This design was run with a modified .lib file in place of the original IHP SG13G2 PDK's. Gate delays, capacitances and power were changed (see the excerpt below), so these are not the results of the original IHP SG13G2. The PDK's .lef, .gds and wire RC files are unchanged.

`src/rtl/rv_pkg.sv`:
```
// Shared fetch-path definitions: FSM encoding, NOP word, instruction field positions.
// FETCH_MISALIGN_TRAP_EN adds the HALT state used by the misaligned-redirect trap.
package rv_pkg;

    localparam int XLEN = 32;

    localparam logic [XLEN-1:0] NOP = 32'h0000_0013;

    localparam int OP_LSB = 0;
    localparam int OP_MSB = 6;
    localparam int F3_LSB = 12;
    localparam int F3_MSB = 14;
    localparam int F7_LSB = 25;
    localparam int F7_MSB = 31;

    typedef enum logic [2:0] {
        ST_IDLE  = 3'd0,
        ST_REQ   = 3'd1,
        ST_WAIT  = 3'd2,
        ST_ISSUE = 3'd3
`ifdef FETCH_MISALIGN_TRAP_EN
        , ST_HALT = 3'd4
`endif
    } fstate_t;

endpackage

```
`src/rtl/pc_next.sv`:
```
// Next-PC select: sequential PC+4 (wrapping) or word-aligned redirect target.
// FETCH_MISALIGN_TRAP_EN exposes the misaligned-redirect flag.
module pc_next
    import rv_pkg::*;
(
    input  logic [XLEN-1:0] pc,
    input  logic            pcsrc,
    input  logic [XLEN-1:0] pctarget,
`ifdef FETCH_MISALIGN_TRAP_EN
    output logic            misaligned,
`endif
    output logic [XLEN-1:0] next_pc
);

    localparam logic [XLEN-1:0] ALIGN_MASK = {{(XLEN-2){1'b1}}, 2'b00};

    // Low target bits are dropped so fetch addresses are always word aligned.
    always_comb begin
        next_pc = pcsrc ? (pctarget & ALIGN_MASK) : pc + XLEN'(4);
    end

`ifdef FETCH_MISALIGN_TRAP_EN
    always_comb begin
        misaligned = pcsrc && (pctarget[1:0] != 2'b00);
    end
`endif

endmodule

```
`src/rtl/fetch_unit.sv`:
```
// Instruction fetch FSM: request, wait for data, present to the datapath, advance PC.
// FETCH_MISALIGN_TRAP_EN enables the sticky misalign flag and HALT state.
module fetch_unit
    import rv_pkg::*;
#(
    parameter logic [XLEN-1:0] RESET_PC = 32'h0000_0000
) (
    input  logic            clk,
    input  logic            reset,
    output logic            imem_req,
    output logic [XLEN-1:0] imem_addr,
    input  logic            imem_ready,
    input  logic            imem_rvalid,
    input  logic [XLEN-1:0] imem_rdata,
    output logic            instr_valid,
    input  logic            instr_ready,
    output logic [XLEN-1:0] instr,
    output logic [6:0]      op,
    output logic [2:0]      funct3,
    output logic [6:0]      funct7,
    output logic [XLEN-1:0] pc,
    input  logic            PCSrc,
    input  logic [XLEN-1:0] PCTarget
`ifdef FETCH_MISALIGN_TRAP_EN
    ,
    output logic            misalign
`endif
);

    fstate_t         state_q, state_d;
    logic [XLEN-1:0] pc_q, instr_q, next_pc;
    logic            consume;

`ifdef FETCH_MISALIGN_TRAP_EN
    logic misaligned;
`endif

    pc_next u_pc_next (
        .pc        (pc_q),
        .pcsrc     (PCSrc),
        .pctarget  (PCTarget),
`ifdef FETCH_MISALIGN_TRAP_EN
        .misaligned(misaligned),
`endif
        .next_pc   (next_pc)
    );

    assign consume = (state_q == ST_ISSUE) && instr_ready;

    always_comb begin
        state_d     = state_q;
        imem_req    = 1'b0;
        instr_valid = 1'b0;
        case (state_q)
            ST_IDLE: state_d = ST_REQ;
            ST_REQ: begin
                imem_req = 1'b1;
                if (imem_ready) state_d = ST_WAIT;
            end
            ST_WAIT: begin
                // Same-cycle rvalid with ready never lands here: REQ does not look at it.
                if (imem_rvalid) state_d = ST_ISSUE;
            end
            ST_ISSUE: begin
                instr_valid = 1'b1;
                if (instr_ready) begin
`ifdef FETCH_MISALIGN_TRAP_EN
                    state_d = misaligned ? ST_HALT : ST_REQ;
`else
                    state_d = ST_REQ;
`endif
                end
            end
`ifdef FETCH_MISALIGN_TRAP_EN
            ST_HALT: state_d = ST_HALT;
`endif
            default: state_d = ST_IDLE;
        endcase
    end

    always_ff @(posedge clk) begin
        if (reset) begin
            state_q <= ST_IDLE;
            pc_q    <= RESET_PC;
            instr_q <= NOP;
`ifdef FETCH_MISALIGN_TRAP_EN
            misalign <= 1'b0;
`endif
        end else begin
            state_q <= state_d;
            if ((state_q == ST_WAIT) && imem_rvalid) instr_q <= imem_rdata;
            if (consume) begin
                pc_q <= next_pc;
`ifdef FETCH_MISALIGN_TRAP_EN
                if (misaligned) misalign <= 1'b1;
`endif
            end
        end
    end

    assign imem_addr = pc_q;
    assign pc        = pc_q;
    assign instr     = instr_q;
    assign op        = instr_q[OP_MSB:OP_LSB];
    assign funct3    = instr_q[F3_MSB:F3_LSB];
    assign funct7    = instr_q[F7_MSB:F7_LSB];

endmodule

```
`config.mk`:
```
export PLATFORM = ihp-sg13g2
export DESIGN_NAME = fetch_unit
export DESIGN_NICKNAME = d
export VERILOG_FILES = /design/src/rtl/rv_pkg.sv /design/src/rtl/pc_next.sv /design/src/rtl/fetch_unit.sv
export SDC_FILE = /design/constraint.sdc
export NUM_CORES = 1
export LEC_CHECK = 0
export BUFFER_PORTS_ARGS = -buffer_cell sg13g2_buf_4
export CAP_MARGIN = 5
export CORE_ASPECT_RATIO = 0.7
export CORE_MARGIN = 24
export CORE_UTILIZATION = 50
export DETAILED_ROUTE_END_ITERATION = 8
export LIB_FILES = /design/modified/sg13g2_stdcell_typ_1p20V_25C.lib
export PLACE_DENSITY = 0.93
export SLEW_MARGIN = 20
export SYNTH_ARGS = -nofsm -noshare
export SYNTH_HDL_FRONTEND = slang
export SYNTH_SLANG_ARGS = --single-unit
```
`constraint.sdc`:
```
create_clock -name clk -period 2 [get_ports clk]
set_clock_uncertainty 0.1 [all_clocks]
set_input_delay 0.1 -clock clk [delete_from_list [all_inputs] [get_ports clk]]
set_output_delay 0.1 -clock clk [all_outputs]
set_load 0.01 [all_outputs]
```
`ihp-sg13g2_excerpts/config.mk`:
```
# Excerpt of ihp-sg13g2/config.mk
# The design's config.mk overrides what is set with ?=.
export DONT_USE_CELLS += \
sg13g2_lgcp_1 \
sg13g2_sighold \
sg13g2_slgcp_1 \
sg13g2_dfrbp_2
export IO_PLACER_V ?= Metal2
export IO_PLACER_H ?= Metal3
export CORE_MARGIN ?= 17.5
export PLACE_DENSITY ?= 0.65
export MIN_ROUTING_LAYER    ?= Metal2
export MAX_ROUTING_LAYER    ?= Metal5
```
`ihp-sg13g2_excerpts/tech.lef`:
```
# Excerpt of ihp-sg13g2/lef/sg13g2_tech.lef
LAYER Metal2
  TYPE ROUTING ;
  DIRECTION VERTICAL ;
  PITCH 0.48 ;
  WIDTH 0.20 ;
END Metal2
LAYER Metal3
  TYPE ROUTING ;
  DIRECTION HORIZONTAL ;
  PITCH 0.42 ;
  WIDTH 0.20 ;
END Metal3
LAYER Metal4
  TYPE ROUTING ;
  DIRECTION VERTICAL ;
  PITCH 0.48 ;
  WIDTH 0.20 ;
END Metal4
LAYER Metal5
  TYPE ROUTING ;
  DIRECTION HORIZONTAL ;
  PITCH 0.42 ;
  WIDTH 0.20 ;
END Metal5
# Excerpt of ihp-sg13g2/lef/sg13g2_stdcell.lef
SITE CoreSite
  CLASS CORE ;
  SIZE 0.48 BY 3.78 ;
END CoreSite
```
`ihp-sg13g2_excerpts/setRC.tcl`:
```
# Excerpt of ihp-sg13g2/setRC.tcl
# Resistance in kohm and capacitance in pF, per um of wire. Final timing uses extracted values instead.
set_layer_rc -layer Metal2 -resistance 2.53519E-03 -capacitance 1.69121E-04
set_layer_rc -layer Metal3 -resistance 1.54329E-03 -capacitance 1.82832E-04
set_layer_rc -layer Metal4 -resistance 6.31424E-04 -capacitance 1.66454E-04
set_layer_rc -layer Metal5 -resistance 6.84051E-04 -capacitance 8.57431E-05
set_wire_rc -signal -resistance 2.07259E-03 -capacitance 1.73072E-04
set_wire_rc -clock -resistance 2.48603E-03 -capacitance 1.44812E-04
```
`ihp-sg13g2_excerpts/modified/cells.lib`:
```
/* modified .lib (not the original values) */
/* An excerpt, not the whole library; the values are the modified ones that the flow read. It holds,
   for a selection of cell families, the type with the most instances after synthesis of the first
   run. Some cells of the worst setup path after synthesis of the first run are included. Some of
   that path's arcs have their delay table, with only the index points near the path's slews and
   loads. Where several tables fit an arc's edges, the slowest sets its delay; tables that set no
   delay on this path are left out. The other tables are samples, cut to their first index points.
   Everything else is left out. */
/* /design/modified/sg13g2_stdcell_typ_1p20V_25C.lib (modified) */
library (sg13g2_stdcell_typ_1p20V_25C) {
  delay_model : table_lookup;
  capacitive_load_unit (1,pf);
  leakage_power_unit : "1pW";
  time_unit : "1ns";
  voltage_unit : "1V";
  input_threshold_pct_fall : 50;
  input_threshold_pct_rise : 50;
  nom_voltage : 1.2;
  output_threshold_pct_fall : 50;
  output_threshold_pct_rise : 50;
  slew_lower_threshold_pct_fall : 20;
  slew_lower_threshold_pct_rise : 20;
  slew_upper_threshold_pct_fall : 80;
  slew_upper_threshold_pct_rise : 80;
  power_lut_template (POWER_7x7ds1) {
    variable_1 : input_transition_time;
    variable_2 : total_output_net_capacitance;
  }
  lu_table_template (TIMING_DELAY_7x7ds1) {
    variable_1 : input_net_transition;
    variable_2 : total_output_net_capacitance;
  }
  power_lut_template (passive_POWER_7x1ds1) {
    variable_1 : input_transition_time;
  }
  cell (sg13g2_a21oi_1) {
    area : 9.072;
    cell_leakage_power : 64.1071;
    pin (Y) {
      direction : "output";
      function : "!((A1*A2)+B1)";
      timing () {
        related_pin : "A1";
        timing_sense : negative_unate;
        timing_type : combinational;
        cell_rise (TIMING_DELAY_7x7ds1) {
          index_1 ("0.0186, 0.0966");
          index_2 ("0.001, 0.0234");
          values ( \
            "0.0497248, 0.189425", \
            "0.0770067, 0.223832" \
          );
        }
      }
    }
    pin (A1) {
      direction : "input";
      capacitance : 0.0039181;
      rise_capacitance : 0.0038817;
      fall_capacitance : 0.0039545;
    }
    pin (A2) {
      direction : "input";
      capacitance : 0.00396434;
      rise_capacitance : 0.00402457;
      fall_capacitance : 0.00390411;
    }
    pin (B1) {
      direction : "input";
      capacitance : 0.00374178;
      rise_capacitance : 0.00383344;
      fall_capacitance : 0.00365013;
    }
  }
  cell (sg13g2_and2_1) {
    area : 9.072;
    cell_leakage_power : 100.455;
    pin (X) {
      direction : "output";
      function : "(A*B)";
    }
    pin (A) {
      direction : "input";
      capacitance : 0.00348331;
      rise_capacitance : 0.00348579;
      fall_capacitance : 0.00348081;
    }
    pin (B) {
      direction : "input";
      capacitance : 0.00347448;
      rise_capacitance : 0.00354762;
      fall_capacitance : 0.00340135;
    }
  }
  cell (sg13g2_and3_2) {
    area : 12.7008;
    pin (X) {
      direction : "output";
      function : "(A*B*C)";
      timing () {
        related_pin : "A";
        timing_sense : positive_unate;
        timing_type : combinational;
        cell_rise (TIMING_DELAY_7x7ds1) {
          index_1 ("0.174, 0.3294, 0.6408");
          index_2 ("0.001, 0.0468");
          values ( \
            "0.165442, 0.251711", \
            "0.20531, 0.295141", \
            "0.262884, 0.360014" \
          );
        }
      }
    }
    pin (A) {
      direction : "input";
      capacitance : 0.00349961;
      rise_capacitance : 0.0034945;
      fall_capacitance : 0.00350472;
    }
    pin (B) {
      direction : "input";
      capacitance : 0.00345783;
      rise_capacitance : 0.00352204;
      fall_capacitance : 0.00339361;
    }
    pin (C) {
      direction : "input";
      capacitance : 0.00346314;
      rise_capacitance : 0.00354277;
      fall_capacitance : 0.00338352;
    }
  }
  cell (sg13g2_buf_1) {
    area : 7.2576;
    cell_leakage_power : 86.0473;
    pin (X) {
      direction : "output";
      function : "A";
      internal_power () {
        related_pin : "A";
        rise_power (POWER_7x7ds1) {
          index_1 ("0.0186, 0.0966, 0.174");
          index_2 ("0.001, 0.0234");
          values ( \
            "0.00537155, 0.00575695", \
            "0.00511647, 0.00543236", \
            "0.00515218, 0.00538392" \
          );
        }
      }
    }
    pin (A) {
      direction : "input";
      capacitance : 0.00282924;
      rise_capacitance : 0.00286591;
      fall_capacitance : 0.00279256;
    }
  }
  cell (sg13g2_buf_8) {
    area : 23.5872;
    pin (X) {
      direction : "output";
      function : "A";
      timing () {
        related_pin : "A";
        timing_sense : positive_unate;
        timing_type : combinational;
        cell_rise (TIMING_DELAY_7x7ds1) {
          index_1 ("0.0186, 0.0966");
          index_2 ("0.001, 0.1872");
          values ( \
            "0.054753, 0.126137", \
            "0.0918049, 0.164341" \
          );
        }
      }
    }
    pin (A) {
      direction : "input";
      capacitance : 0.0107072;
      rise_capacitance : 0.0108861;
      fall_capacitance : 0.0105284;
    }
  }
  cell (sg13g2_dfrbpq_1) {
    area : 48.9888;
    cell_leakage_power : 245.048;
    pin (Q) {
      direction : "output";
      function : "IQ";
      timing () {
        related_pin : "CLK";
        timing_sense : non_unate;
        timing_type : rising_edge;
        cell_rise (TIMING_DELAY_7x7ds1) {
          index_1 ("0.0186, 0.0966, 0.174");
          index_2 ("0.0234, 0.039, 0.0648");
          values ( \
            "0.285807, 0.341685, 0.434397", \
            "0.335016, 0.391043, 0.483293", \
            "0.367973, 0.423986, 0.516222" \
          );
        }
      }
    }
    pin (CLK) {
      direction : "input";
      capacitance : 0.00279738;
      rise_capacitance : 0.00299904;
      fall_capacitance : 0.0025621;
      internal_power () {
        rise_power (passive_POWER_7x1ds1) {
          index_1 ("0.0186, 0.0966");
          values ( \
            "0.00872697, 0.0084218" \
          );
        }
      }
    }
    pin (D) {
      direction : "input";
      capacitance : 0.00143382;
      rise_capacitance : 0.00142363;
      fall_capacitance : 0.00144402;
    }
    pin (RESET_B) {
      direction : "input";
      capacitance : 0.00513753;
      rise_capacitance : 0.00514756;
      fall_capacitance : 0.00512916;
    }
    ff (IQ,IQN) {
      clear : "RESET_B'";
      clocked_on : "CLK";
      next_state : "D";
    }
  }
  cell (sg13g2_inv_1) {
    area : 5.4432;
    cell_leakage_power : 49.7725;
    pin (Y) {
      direction : "output";
      function : "!(A)";
      timing () {
        related_pin : "A";
        timing_sense : negative_unate;
        timing_type : combinational;
        cell_rise (TIMING_DELAY_7x7ds1) {
          index_1 ("0.0186, 0.0966, 0.174");
          index_2 ("0.001, 0.0234, 0.039");
          values ( \
            "0.031464, 0.129892, 0.19605", \
            "0.0609451, 0.19489, 0.263683", \
            "0.0756727, 0.246376, 0.323193" \
          );
        }
      }
    }
    pin (A) {
      direction : "input";
      capacitance : 0.00375636;
      rise_capacitance : 0.00382415;
      fall_capacitance : 0.00368858;
    }
  }
  cell (sg13g2_mux2_1) {
    area : 18.144;
    cell_leakage_power : 192.144;
    pin (X) {
      direction : "output";
      function : "(!S*A0)+(S*A1)";
      timing () {
        related_pin : "S";
        timing_sense : positive_unate;
        timing_type : combinational;
        when : "(!A0 * A1)";
        cell_fall (TIMING_DELAY_7x7ds1) {
          index_1 ("0.0186, 0.0966");
          index_2 ("0.001, 0.0234");
          values ( \
            "0.129877, 0.208924", \
            "0.166464, 0.245784" \
          );
        }
      }
    }
    pin (A0) {
      direction : "input";
      capacitance : 0.00397619;
      rise_capacitance : 0.0040369;
      fall_capacitance : 0.00391545;
    }
    pin (A1) {
      direction : "input";
      capacitance : 0.00412499;
      rise_capacitance : 0.00418547;
      fall_capacitance : 0.00406452;
    }
    pin (S) {
      direction : "input";
      capacitance : 0.00722194;
      rise_capacitance : 0.00728812;
      fall_capacitance : 0.00715576;
    }
  }
  cell (sg13g2_nand2_1) {
    area : 7.2576;
    cell_leakage_power : 34.1232;
    pin (Y) {
      direction : "output";
      function : "!(A*B)";
      internal_power () {
        related_pin : "B";
        rise_power (POWER_7x7ds1) {
          index_1 ("0.0186, 0.0966");
          index_2 ("0.001, 0.0234, 0.039");
          values ( \
            "0.00130434, 0.001403, 0.00138649", \
            "0.00120234, 0.00131197, 0.00131545" \
          );
        }
      }
    }
    pin (A) {
      direction : "input";
      capacitance : 0.00331882;
      rise_capacitance : 0.00336679;
      fall_capacitance : 0.00327085;
    }
    pin (B) {
      direction : "input";
      capacitance : 0.00342484;
      rise_capacitance : 0.00356043;
      fall_capacitance : 0.00328923;
    }
  }
  cell (sg13g2_nand4_1) {
    area : 10.8864;
    pin (Y) {
      direction : "output";
      function : "!(A*B*C*D)";
      timing () {
        related_pin : "D";
        timing_sense : negative_unate;
        timing_type : combinational;
        cell_fall (TIMING_DELAY_7x7ds1) {
          index_1 ("0.0186, 0.0966");
          index_2 ("0.001, 0.0234");
          values ( \
            "0.115309, 0.362637", \
            "0.151224, 0.403079" \
          );
        }
      }
    }
    pin (A) {
      direction : "input";
      capacitance : 0.00330168;
      rise_capacitance : 0.00333784;
      fall_capacitance : 0.00326552;
    }
    pin (B) {
      direction : "input";
      capacitance : 0.00346189;
      rise_capacitance : 0.00357303;
      fall_capacitance : 0.00335074;
    }
    pin (C) {
      direction : "input";
      capacitance : 0.00348343;
      rise_capacitance : 0.00360918;
      fall_capacitance : 0.00335768;
    }
    pin (D) {
      direction : "input";
      capacitance : 0.00344924;
      rise_capacitance : 0.00358946;
      fall_capacitance : 0.00330903;
    }
  }
  cell (sg13g2_nor3_1) {
    area : 9.072;
    cell_leakage_power : 62.7555;
    pin (Y) {
      direction : "output";
      function : "!(A+B+C)";
      timing () {
        related_pin : "A";
        timing_sense : negative_unate;
        timing_type : combinational;
        cell_rise (TIMING_DELAY_7x7ds1) {
          index_1 ("0.0186, 0.0966, 0.174");
          index_2 ("0.001, 0.0234");
          values ( \
            "0.10517, 0.377575", \
            "0.140206, 0.415088", \
            "0.161483, 0.444816" \
          );
        }
      }
    }
    pin (A) {
      direction : "input";
      capacitance : 0.0030712;
      rise_capacitance : 0.00302953;
      fall_capacitance : 0.00311286;
    }
    pin (B) {
      direction : "input";
      capacitance : 0.00308271;
      rise_capacitance : 0.0030729;
      fall_capacitance : 0.00309252;
    }
    pin (C) {
      direction : "input";
      capacitance : 0.00295674;
      rise_capacitance : 0.0030357;
      fall_capacitance : 0.00287777;
    }
  }
  cell (sg13g2_o21ai_1) {
    area : 9.072;
    cell_leakage_power : 59.5208;
    pin (Y) {
      direction : "output";
      function : "!((A1+A2)*B1)";
      timing () {
        related_pin : "A1";
        timing_sense : negative_unate;
        timing_type : combinational;
        cell_rise (TIMING_DELAY_7x7ds1) {
          index_1 ("0.0186, 0.0966, 0.174");
          index_2 ("0.001, 0.0234, 0.039");
          values ( \
            "0.0761993, 0.254935, 0.377322", \
            "0.108697, 0.291876, 0.414586", \
            "0.129828, 0.323492, 0.446651" \
          );
        }
      }
    }
    pin (A1) {
      direction : "input";
      capacitance : 0.00418072;
      rise_capacitance : 0.00429558;
      fall_capacitance : 0.00406586;
    }
    pin (A2) {
      direction : "input";
      capacitance : 0.00414234;
      rise_capacitance : 0.00437415;
      fall_capacitance : 0.00391054;
    }
    pin (B1) {
      direction : "input";
      capacitance : 0.00397994;
      rise_capacitance : 0.00409153;
      fall_capacitance : 0.00386835;
    }
  }
  cell (sg13g2_or2_1) {
    area : 9.072;
    cell_leakage_power : 55.1496;
    pin (X) {
      direction : "output";
      function : "(A+B)";
      timing () {
        related_pin : "A";
        timing_sense : positive_unate;
        timing_type : combinational;
        cell_fall (TIMING_DELAY_7x7ds1) {
          index_1 ("0.174, 0.3294, 0.6408");
          index_2 ("0.001, 0.0234");
          values ( \
            "0.202485, 0.297842", \
            "0.244716, 0.344925", \
            "0.302896, 0.413233" \
          );
        }
      }
    }
    pin (A) {
      direction : "input";
      capacitance : 0.00348094;
      rise_capacitance : 0.00346761;
      fall_capacitance : 0.00349425;
    }
    pin (B) {
      direction : "input";
      capacitance : 0.00323894;
      rise_capacitance : 0.00331203;
      fall_capacitance : 0.00316583;
    }
  }
  cell (sg13g2_tiehi) {
    area : 7.2576;
    cell_leakage_power : 51.0982;
    pin (L_HI) {
      direction : "output";
      function : "1";
    }
  }
  cell (sg13g2_xor2_1) {
    area : 14.5152;
    cell_leakage_power : 86.864;
    pin (X) {
      direction : "output";
      function : "(A^B)";
      timing () {
        related_pin : "A";
        timing_sense : non_unate;
        timing_type : combinational;
        cell_rise (TIMING_DELAY_7x7ds1) {
          index_1 ("0.0186, 0.0966, 0.174");
          index_2 ("0.001, 0.0234, 0.039");
          values ( \
            "0.0581389, 0.18876, 0.278223", \
            "0.0864662, 0.221529, 0.311283", \
            "0.103801, 0.249114, 0.339619" \
          );
        }
      }
    }
    pin (A) {
      direction : "input";
      capacitance : 0.00844555;
      rise_capacitance : 0.00854607;
      fall_capacitance : 0.00834501;
    }
    pin (B) {
      direction : "input";
      capacitance : 0.00754935;
      rise_capacitance : 0.00766865;
      fall_capacitance : 0.00743004;
    }
  }
}
```
# results with the modified .lib
## The excerpt's cells in the synthesized netlist of the first run

Cells by type:

| cell | count | total area (um^2) |
|---|---|---|
| nand2_1 | 85 | 616.9 |
| buf_1 | 77 | 558.8 |
| dfrbpq_1 | 64 | 3135.3 |
| a21oi_1 | 50 | 453.6 |
| o21ai_1 | 30 | 272.2 |
| nor3_1 | 19 | 172.4 |
| nand4_1 | 13 | 141.5 |
| and2_1 | 13 | 117.9 |
| mux2_1 | 7 | 127.0 |
| inv_1 | 7 | 38.1 |
| or2_1 | 5 | 45.4 |
| buf_8 | 3 | 70.8 |
| xor2_1 | 1 | 14.5 |
| and3_2 | 1 | 12.7 |
| tiehi | 1 | 7.3 |
| types not in the excerpt (19) | 107 | 1139.0 |
| all cells | 483 | 6923.3 |

## Slew, load and delay along the worst setup path after synthesis of the first run

OpenSTA, ideal clock, no wires.

- Path type: reg2reg
- Clock arrival at the launching flip-flop: 0.0000 ns

Arc by arc:

| cell | pins | edges | input slew (ns) | fanout | load capacitance (pF) | cell delay (ns) |
|---|---|---|---|---|---|---|
| dfrbpq_1 | CLK -> Q | rise -> rise | 0.0000 | 8 | 0.0341 | 0.3124 |
| and3_2 | A -> X | rise -> rise | 0.1884 | 1 | 0.0109 | 0.1878 |
| buf_8 | A -> X | rise -> rise | 0.0508 | 8 | 0.0290 | 0.0808 |
| nand4_1 | D -> Y | rise -> fall | 0.0287 | 6 | 0.0202 | 0.3323 |
| or2_1 | A -> X | fall -> fall | 0.3628 | 2 | 0.0101 | 0.2919 |
| mux2_1 | S -> X | fall -> fall | 0.0787 | 1 | 0.0032 | 0.1657 |
| or2_1 | B -> X | fall -> fall | 0.0444 | 1 | 0.0014 | 0.1390 |

- Arrival: 1.5100 ns
- Data required time: 1.7416 ns
- Slack: 0.2316 ns

# results with the modified .lib
==> results.yml, run 1 <==
run_status:
  status: "finished, violations left"
  violations: "max-fanout violations"
finish:
  final_cell_mix: "178 x buf_4, 85 x nand2_1, 65 x buf_1"
  n_fill_cell: 434
  multiInputGateArea_sq_um: 3060
  utilization: 0.853
  design_area_sq_um: 11300
  fin_nets: 848
  antenna_cells: 0
  final-seq-area_sq_um: 3140
  drive_gt1_frac: 0.271
  layout_commonest_cell: "buf_4"
  area_delta_synth_final_pct: 63.7
placed_design:
  place.gp.congestion: 0.580
  placed_cell_area_sq_um: 9810
  io_buffer_count: 178
  dpl_worst_slack_ps: 32.2
  hpwl_microns: 16900
sta:
  fanout_violations: 1
  setup_ws_ps: 73.7
  min_period_ps: 1930
  relSlewSlack: 0.855
  finalHoldViolations: 0
  tightestPinTransition_ps: 363
  tns_ps: 0
  max_freq_mhz: 519
  grt_setup_unrepaired: "no"
  finalCritPeriodShare: 0.963
  slew_violations: 0
  finalSetupViolCount: 0
worst_setup_path:
  worstSetupStartpointType: "flop"
  path_max_fanout: 7
  r2r-start: "imem_addr[5]"
  crit_chain: "and4_2, buf_1, nand3_1, nor4_1, nor4_1"
  critPathTopFamily: "simple AND/OR/NAND/NOR gates"
  path_buf_inv: 1
  crit_arrival_ps: 1950
  slowest_delay_ps: 330
  crit_required_ps: 2030
  cpMostUsedCell: "nor4_1"
  endpoint_kind: "flop"
  slowest_stage: "dfrbpq_1"
  critPathKind: "reg -> reg"
  cp-startpoint: "imem_addr[5]"
yosys:
  ys.flop_type: "dfrbpq_1"
  synthCells: 483
  synth-seq-area-share: 0.453
  ys_warn_count: 1
  synth.cell_area_sq_um: 6920
  ys_ff_latch: 64
  avgSynthCellArea_sq_um: 14.3
  synth_cell_types: 34
power:
  p_per_area_nw_per_um2: 298
  ir_drop_uv: 6970
  p_leak_nw: 184
clocking:
  clockRootBuffer: "buf_8"
  cts_buffers: 17
  max-clock-path-buffers: 2
  clk_pin_slew_worst_paths_ps: 30
  cts.sinks: 64
  clk_latency_ps: 320
  htree_levels: 4
  cts_tree: "built"
floorplan:
  dieHeight_microns: 146
  row_count: 25
  io_pins: 185
  start_util: 0.521
  nWellTaps: 0
  dieArea_sq_um: 27600
  die_x_microns: 189
  core_sq_um: 13300
grt:
  grt_max_degree: 17
  grt_antenna_before_repair: 0
  grt_use_metal2: 0.303
  grt_pass1_wl_microns: 35300
  use_metal4: 0.0166
  grt-ovfl-total: 0
  grt_pass1_vias: 4601
  grtUsageTotal: 0.115
  grt-busiest-layer: "Metal2"
  use_metal3: 0.159
min_path:
  hold_start: "PCTarget[15]"
  holdCritPathClass: "in -> reg"
drt:
  drc: 0
  postRouteAntennaNets: 0
  detail_route.iter0.violations: 494
  via_count: 4675
  dr.pass1.iters: 5
  wl_microns: 23800
  wl_per_cell_microns: 30.7
  vias_per_cell: 6.02
run:
  cap_viol_max_count: 0
worst paths after layout:
| path | endpoint | slack, ps | cells after the start |
|---|---|---|---|
| worst min-delay path | imem_addr[15] | 20 | 3 |
| worst min register to register | instr[19] | 310 | 2 |
| worst max register to register | imem_addr[19] | 70 | 5 |
| worst max-delay path | imem_addr[19] | 70 | 5 |
per-layer routing:
layer | routed length [microns] | vias up
Metal4 | 1930 | 6
Metal1 | - | 2205
Metal2 | 12400 | 2164
Metal3 | 9470 | 300
Metal5 | 19 | -
power breakdown:
group | switching (W) | total (W) | internal (W)
Clock | 0.000535 | 0.00166 | 0.00113
Sequential | 0.0000169 | 0.00140 | 0.00139
Combinational | 0.000150 | 0.000310 | 0.000160
Total | 0.000702 | 0.00338 | 0.00268
registers in the layout (all words and copies together), names as in the netlist:
name and cells:
state_q 2, instr 32, imem_addr 30
cell families after synthesis:
family,count (synthesis),share of synthesized area
compound gates,103,0.145
xor+xnor,1,0.00210
buf+inv,92,0.104
flops,64,0.453
mux,7,0.0183
other cells,2,0.00210
simple gates,214,0.275
what timing repair did:
action,in CTS,in global routing
endpoints found under the setup margin,0,8
hold buffers,45,0
setup buffers,0,3
endpoints found under the hold margin,45,0
gates resized for setup,0,1
tightest hold or removal path, delay by kind of cell:
family	cells	cell delay [ps]
compound gates	2	230
buf+inv	1	60
area by class of cell:
cell class                      instances  area share
Timing Repair Buffer                  293       0.339
Sequential cell                        64       0.277
Multi-Input combinational cell        325       0.270
Clock buffer                           17      0.0661
Tie cell                               68      0.0436
Inverter                                9     0.00464
per-stage QoR:
stage	power, W	instances	hold WS (ps)
finish	0.00338	776	18.4
global route	0.00347	776	1.41
CTS	0.00336	773	4.53
detailed placement	0.00165	711	197
global placement	0.00165	711	189
floorplan	0.00151	549	103
cells in the mapped netlist, drive strengths merged (5+ instances only):
| cell type | instances | area [sq um] |
|---|---|---|
| a21o | 6 | 76.2 |
| a21oi | 50 | 454 |
| a221oi | 5 | 72.6 |
| a22oi | 12 | 130 |
| and2 | 13 | 118 |
| and3 | 7 | 88.9 |
| and4 | 5 | 76.2 |
| buf | 83 | 668 |
| dfrbpq | 64 | 3140 |
| inv | 9 | 52.6 |
| mux2 | 7 | 127 |
| nand2 | 85 | 617 |
| nand3 | 22 | 200 |
| nand3b | 5 | 63.5 |
| nand4 | 13 | 142 |
| nor2 | 18 | 134 |
| nor2b | 5 | 45.4 |
| nor3 | 20 | 189 |
| nor4 | 12 | 152 |
| o21ai | 30 | 272 |
| or2 | 5 | 45.4 |
Power figures use the tool's default switching activity.
==> run 2: changes to the inputs <==
--- a/config.mk
+++ b/config.mk
@@ -5,15 +5,14 @@
 export SDC_FILE = /design/constraint.sdc
 export NUM_CORES = 1
 export LEC_CHECK = 0
+export ABC_AREA = 0
 export BUFFER_PORTS_ARGS = -buffer_cell sg13g2_buf_4
 export CAP_MARGIN = 5
 export CORE_ASPECT_RATIO = 0.7
-export CORE_MARGIN = 24
 export CORE_UTILIZATION = 50
 export DETAILED_ROUTE_END_ITERATION = 8
 export LIB_FILES = /design/modified/sg13g2_stdcell_typ_1p20V_25C.lib
 export PLACE_DENSITY = 0.93
-export SLEW_MARGIN = 20
 export SYNTH_ARGS = -nofsm -noshare
 export SYNTH_HDL_FRONTEND = slang
 export SYNTH_SLANG_ARGS = --single-unit
# results with the modified .lib
==> results.yml, run 2 (synthesis gave the netlist of run 1 again) <==
drt:
  drc: 0
  vias_per_cell: 6.22
  detail_route.iter0.violations: 375
  wl_metal3_microns: 9170
  postRouteAntennaNets: 0
  wl_metal4_microns: 1970
  wl_metal2_microns: 12500
  via_count: 4831
  dr.pass1.iters: 5
  top_layer_used: "Metal5"
  wl_per_cell_microns: 30.5
  wl_microns: 23700
floorplan:
  nWellTaps: 0
  die_x_microns: 176
  dieArea_sq_um: 23400
  start_util: 0.523
  row_count: 25
  core_sq_um: 13200
  dieHeight_microns: 133
  io_pins: 185
sta:
  finalHoldViolations: 1
  tightestPinTransition_ps: 404
  fanout_violations: 1
  finalSetupViolCount: 0
  max_freq_mhz: 514
  min_period_ps: 1950
  slew_violations: 0
  tns_ps: 0
  grt_setup_unrepaired: "yes"
  finalCritPeriodShare: 0.973
  timing.hold.ws_ps: -2.52
  relSlewSlack: 0.839
power:
  p_per_area_nw_per_um2: 299
  seqPwrFrac: 0.414
  pwr-share-comb: 0.092
  netSwitchingFraction: 0.210
  internal_power_w: 0.00268
  p_sw_w: 0.000712
  p_leak_nw: 180
  ir_drop_uv: 4880
  p_clk_frac: 0.493
clocking:
  cts_buffers: 17
  cts_tree: "built"
  clk_pin_slew_worst_paths_ps: 30
  cts.sinks: 64
  clockRootBuffer: "buf_8"
  clk_latency_ps: 320
  max-clock-path-buffers: 2
  htree_levels: 4
finish:
  largest_reg_flops: 32
  area_delta_synth_final_pct: 63.8
  fin_nets: 849
  antenna_cells: 0
  final_cell_mix: "178 x buf_4, 85 x nand2_1, 66 x buf_1"
  drive_gt1_frac: 0.274
  layout_commonest_cell: "buf_4"
  design_area_sq_um: 11300
worst_setup_path:
  r2r_slack_ps: 50
  slowest_delay_ps: 390
  r2r-start: "imem_addr[23]"
  worstSetupStartpointType: "flop"
  path_max_fanout: 6
  r2r-end: "imem_addr[30]"
  endpoint_kind: "flop"
  crit_chain: "and4_1, nand4_1, nor4_1, mux2_1, and2_1"
  crit_required_ps: 2080
  critPathTopFamily: "simple AND/OR/NAND/NOR gates"
  reg2reg_depth: 5
  slowest_stage: "nor4_1"
  critPathKind: "reg -> reg"
  crit_arrival_ps: 2020
  path_buf_inv: 0
min_path:
  min_path_cells: 3
  holdPathEnd: "imem_addr[23]"
  hold_start: "PCTarget[23]"
  holdCritPathClass: "in -> reg"
run_status:
  violations: "negative hold slack, max-fanout violations"
  status: "finished, violations left"
grt:
  grt_antenna_before_repair: 0
  grtUsageTotal: 0.136
  grt_pass1_wl_microns: 35500
  grt_pass1_vias: 4676
  grt_max_degree: 17
  grt-ovfl-total: 0
placed_design:
  hpwl_microns: 15600
  io_buffer_count: 178
  place.gp.congestion: 0.581
  placed_cell_area_sq_um: 9830
run:
  cap_viol_max_count: 0
[run 2: what timing repair did]
action                                  4_1_cts  5_1_grt
hold buffers                                 44        0
resized for setup                             0        4
setup buffers                                 0        2
endpoints found under the setup margin        0       12
hold endpoints to repair                     45        0
[run 2: tightest hold or removal path, cell delays in order]
cell and delay (ps):
buf_4 50, nand4_1 60, nand4_1 130
[run 2: layout make-up]
type / instances / area (sq um)
Sequential cell: 64 / 3140
Inverter: 9 / 52.6
Fill cell: 438 / 1900
Tie cell: 68 / 494
Multi-Input combinational cell: 325 / 3080
Timing Repair Buffer: 294 / 3840
Clock buffer: 17 / 749
[run 2: per-stage QoR]
| step | power [W] | util | setup slack [ps] | cells | hold WS [ps] |
|---|---|---|---|---|---|
| detailed placement | 0.00166 | 0.742 | 111 | 714 | 189 |
| global placement | 0.00165 | 0.742 | 161 | 714 | 185 |
| CTS | 0.00337 | 0.853 | 44.4 | 775 | 0.266 |
| global route | 0.00347 | 0.856 | -21.9 | 777 | 11.0 |
| finish | 0.00339 | 0.856 | 53.9 | 777 | -2.52 |
| floorplan | 0.00151 | - | 232 | 549 | 103 |
[run 2: worst max-delay path by stage]
| stage | start | to | slack (ps) | depth (start not counted) |
|---|---|---|---|---|
| 2_1_floorplan | imem_addr[6] | imem_addr[17] | 230 | 6 |
| 3_3_place_gp | imem_addr[12] | imem_addr[27] | 160 | 7 |
| 3_5_place_dp | imem_addr[11] | imem_addr[29] | 110 | 7 |
| 4_1_cts | imem_addr[12] | imem_addr[20] | 40 | 7 |
| 5_1_grt | imem_addr[23] | imem_addr[30] | -20 | 5 |
| 6_report | imem_addr[23] | imem_addr[30] | 50 | 5 |
[run 2: power by group through the flow]
stage	clock [W]	combinational [W]	sequential, W
global placement	0	0.000233	0.00141
floorplan	0	0.0000958	0.00142
CTS	0.00166	0.000298	0.00140
detailed placement	0	0.000239	0.00142
finish	0.00167	0.000313	0.00141
global route	0.00173	0.000334	0.00141
[run 2: per-layer routing]
metal	up-vias	track usage
Metal5	-	0
Metal4	6	0.0152
Metal3	312	0.183
Metal2	2313	0.370
Metal1	2200	-
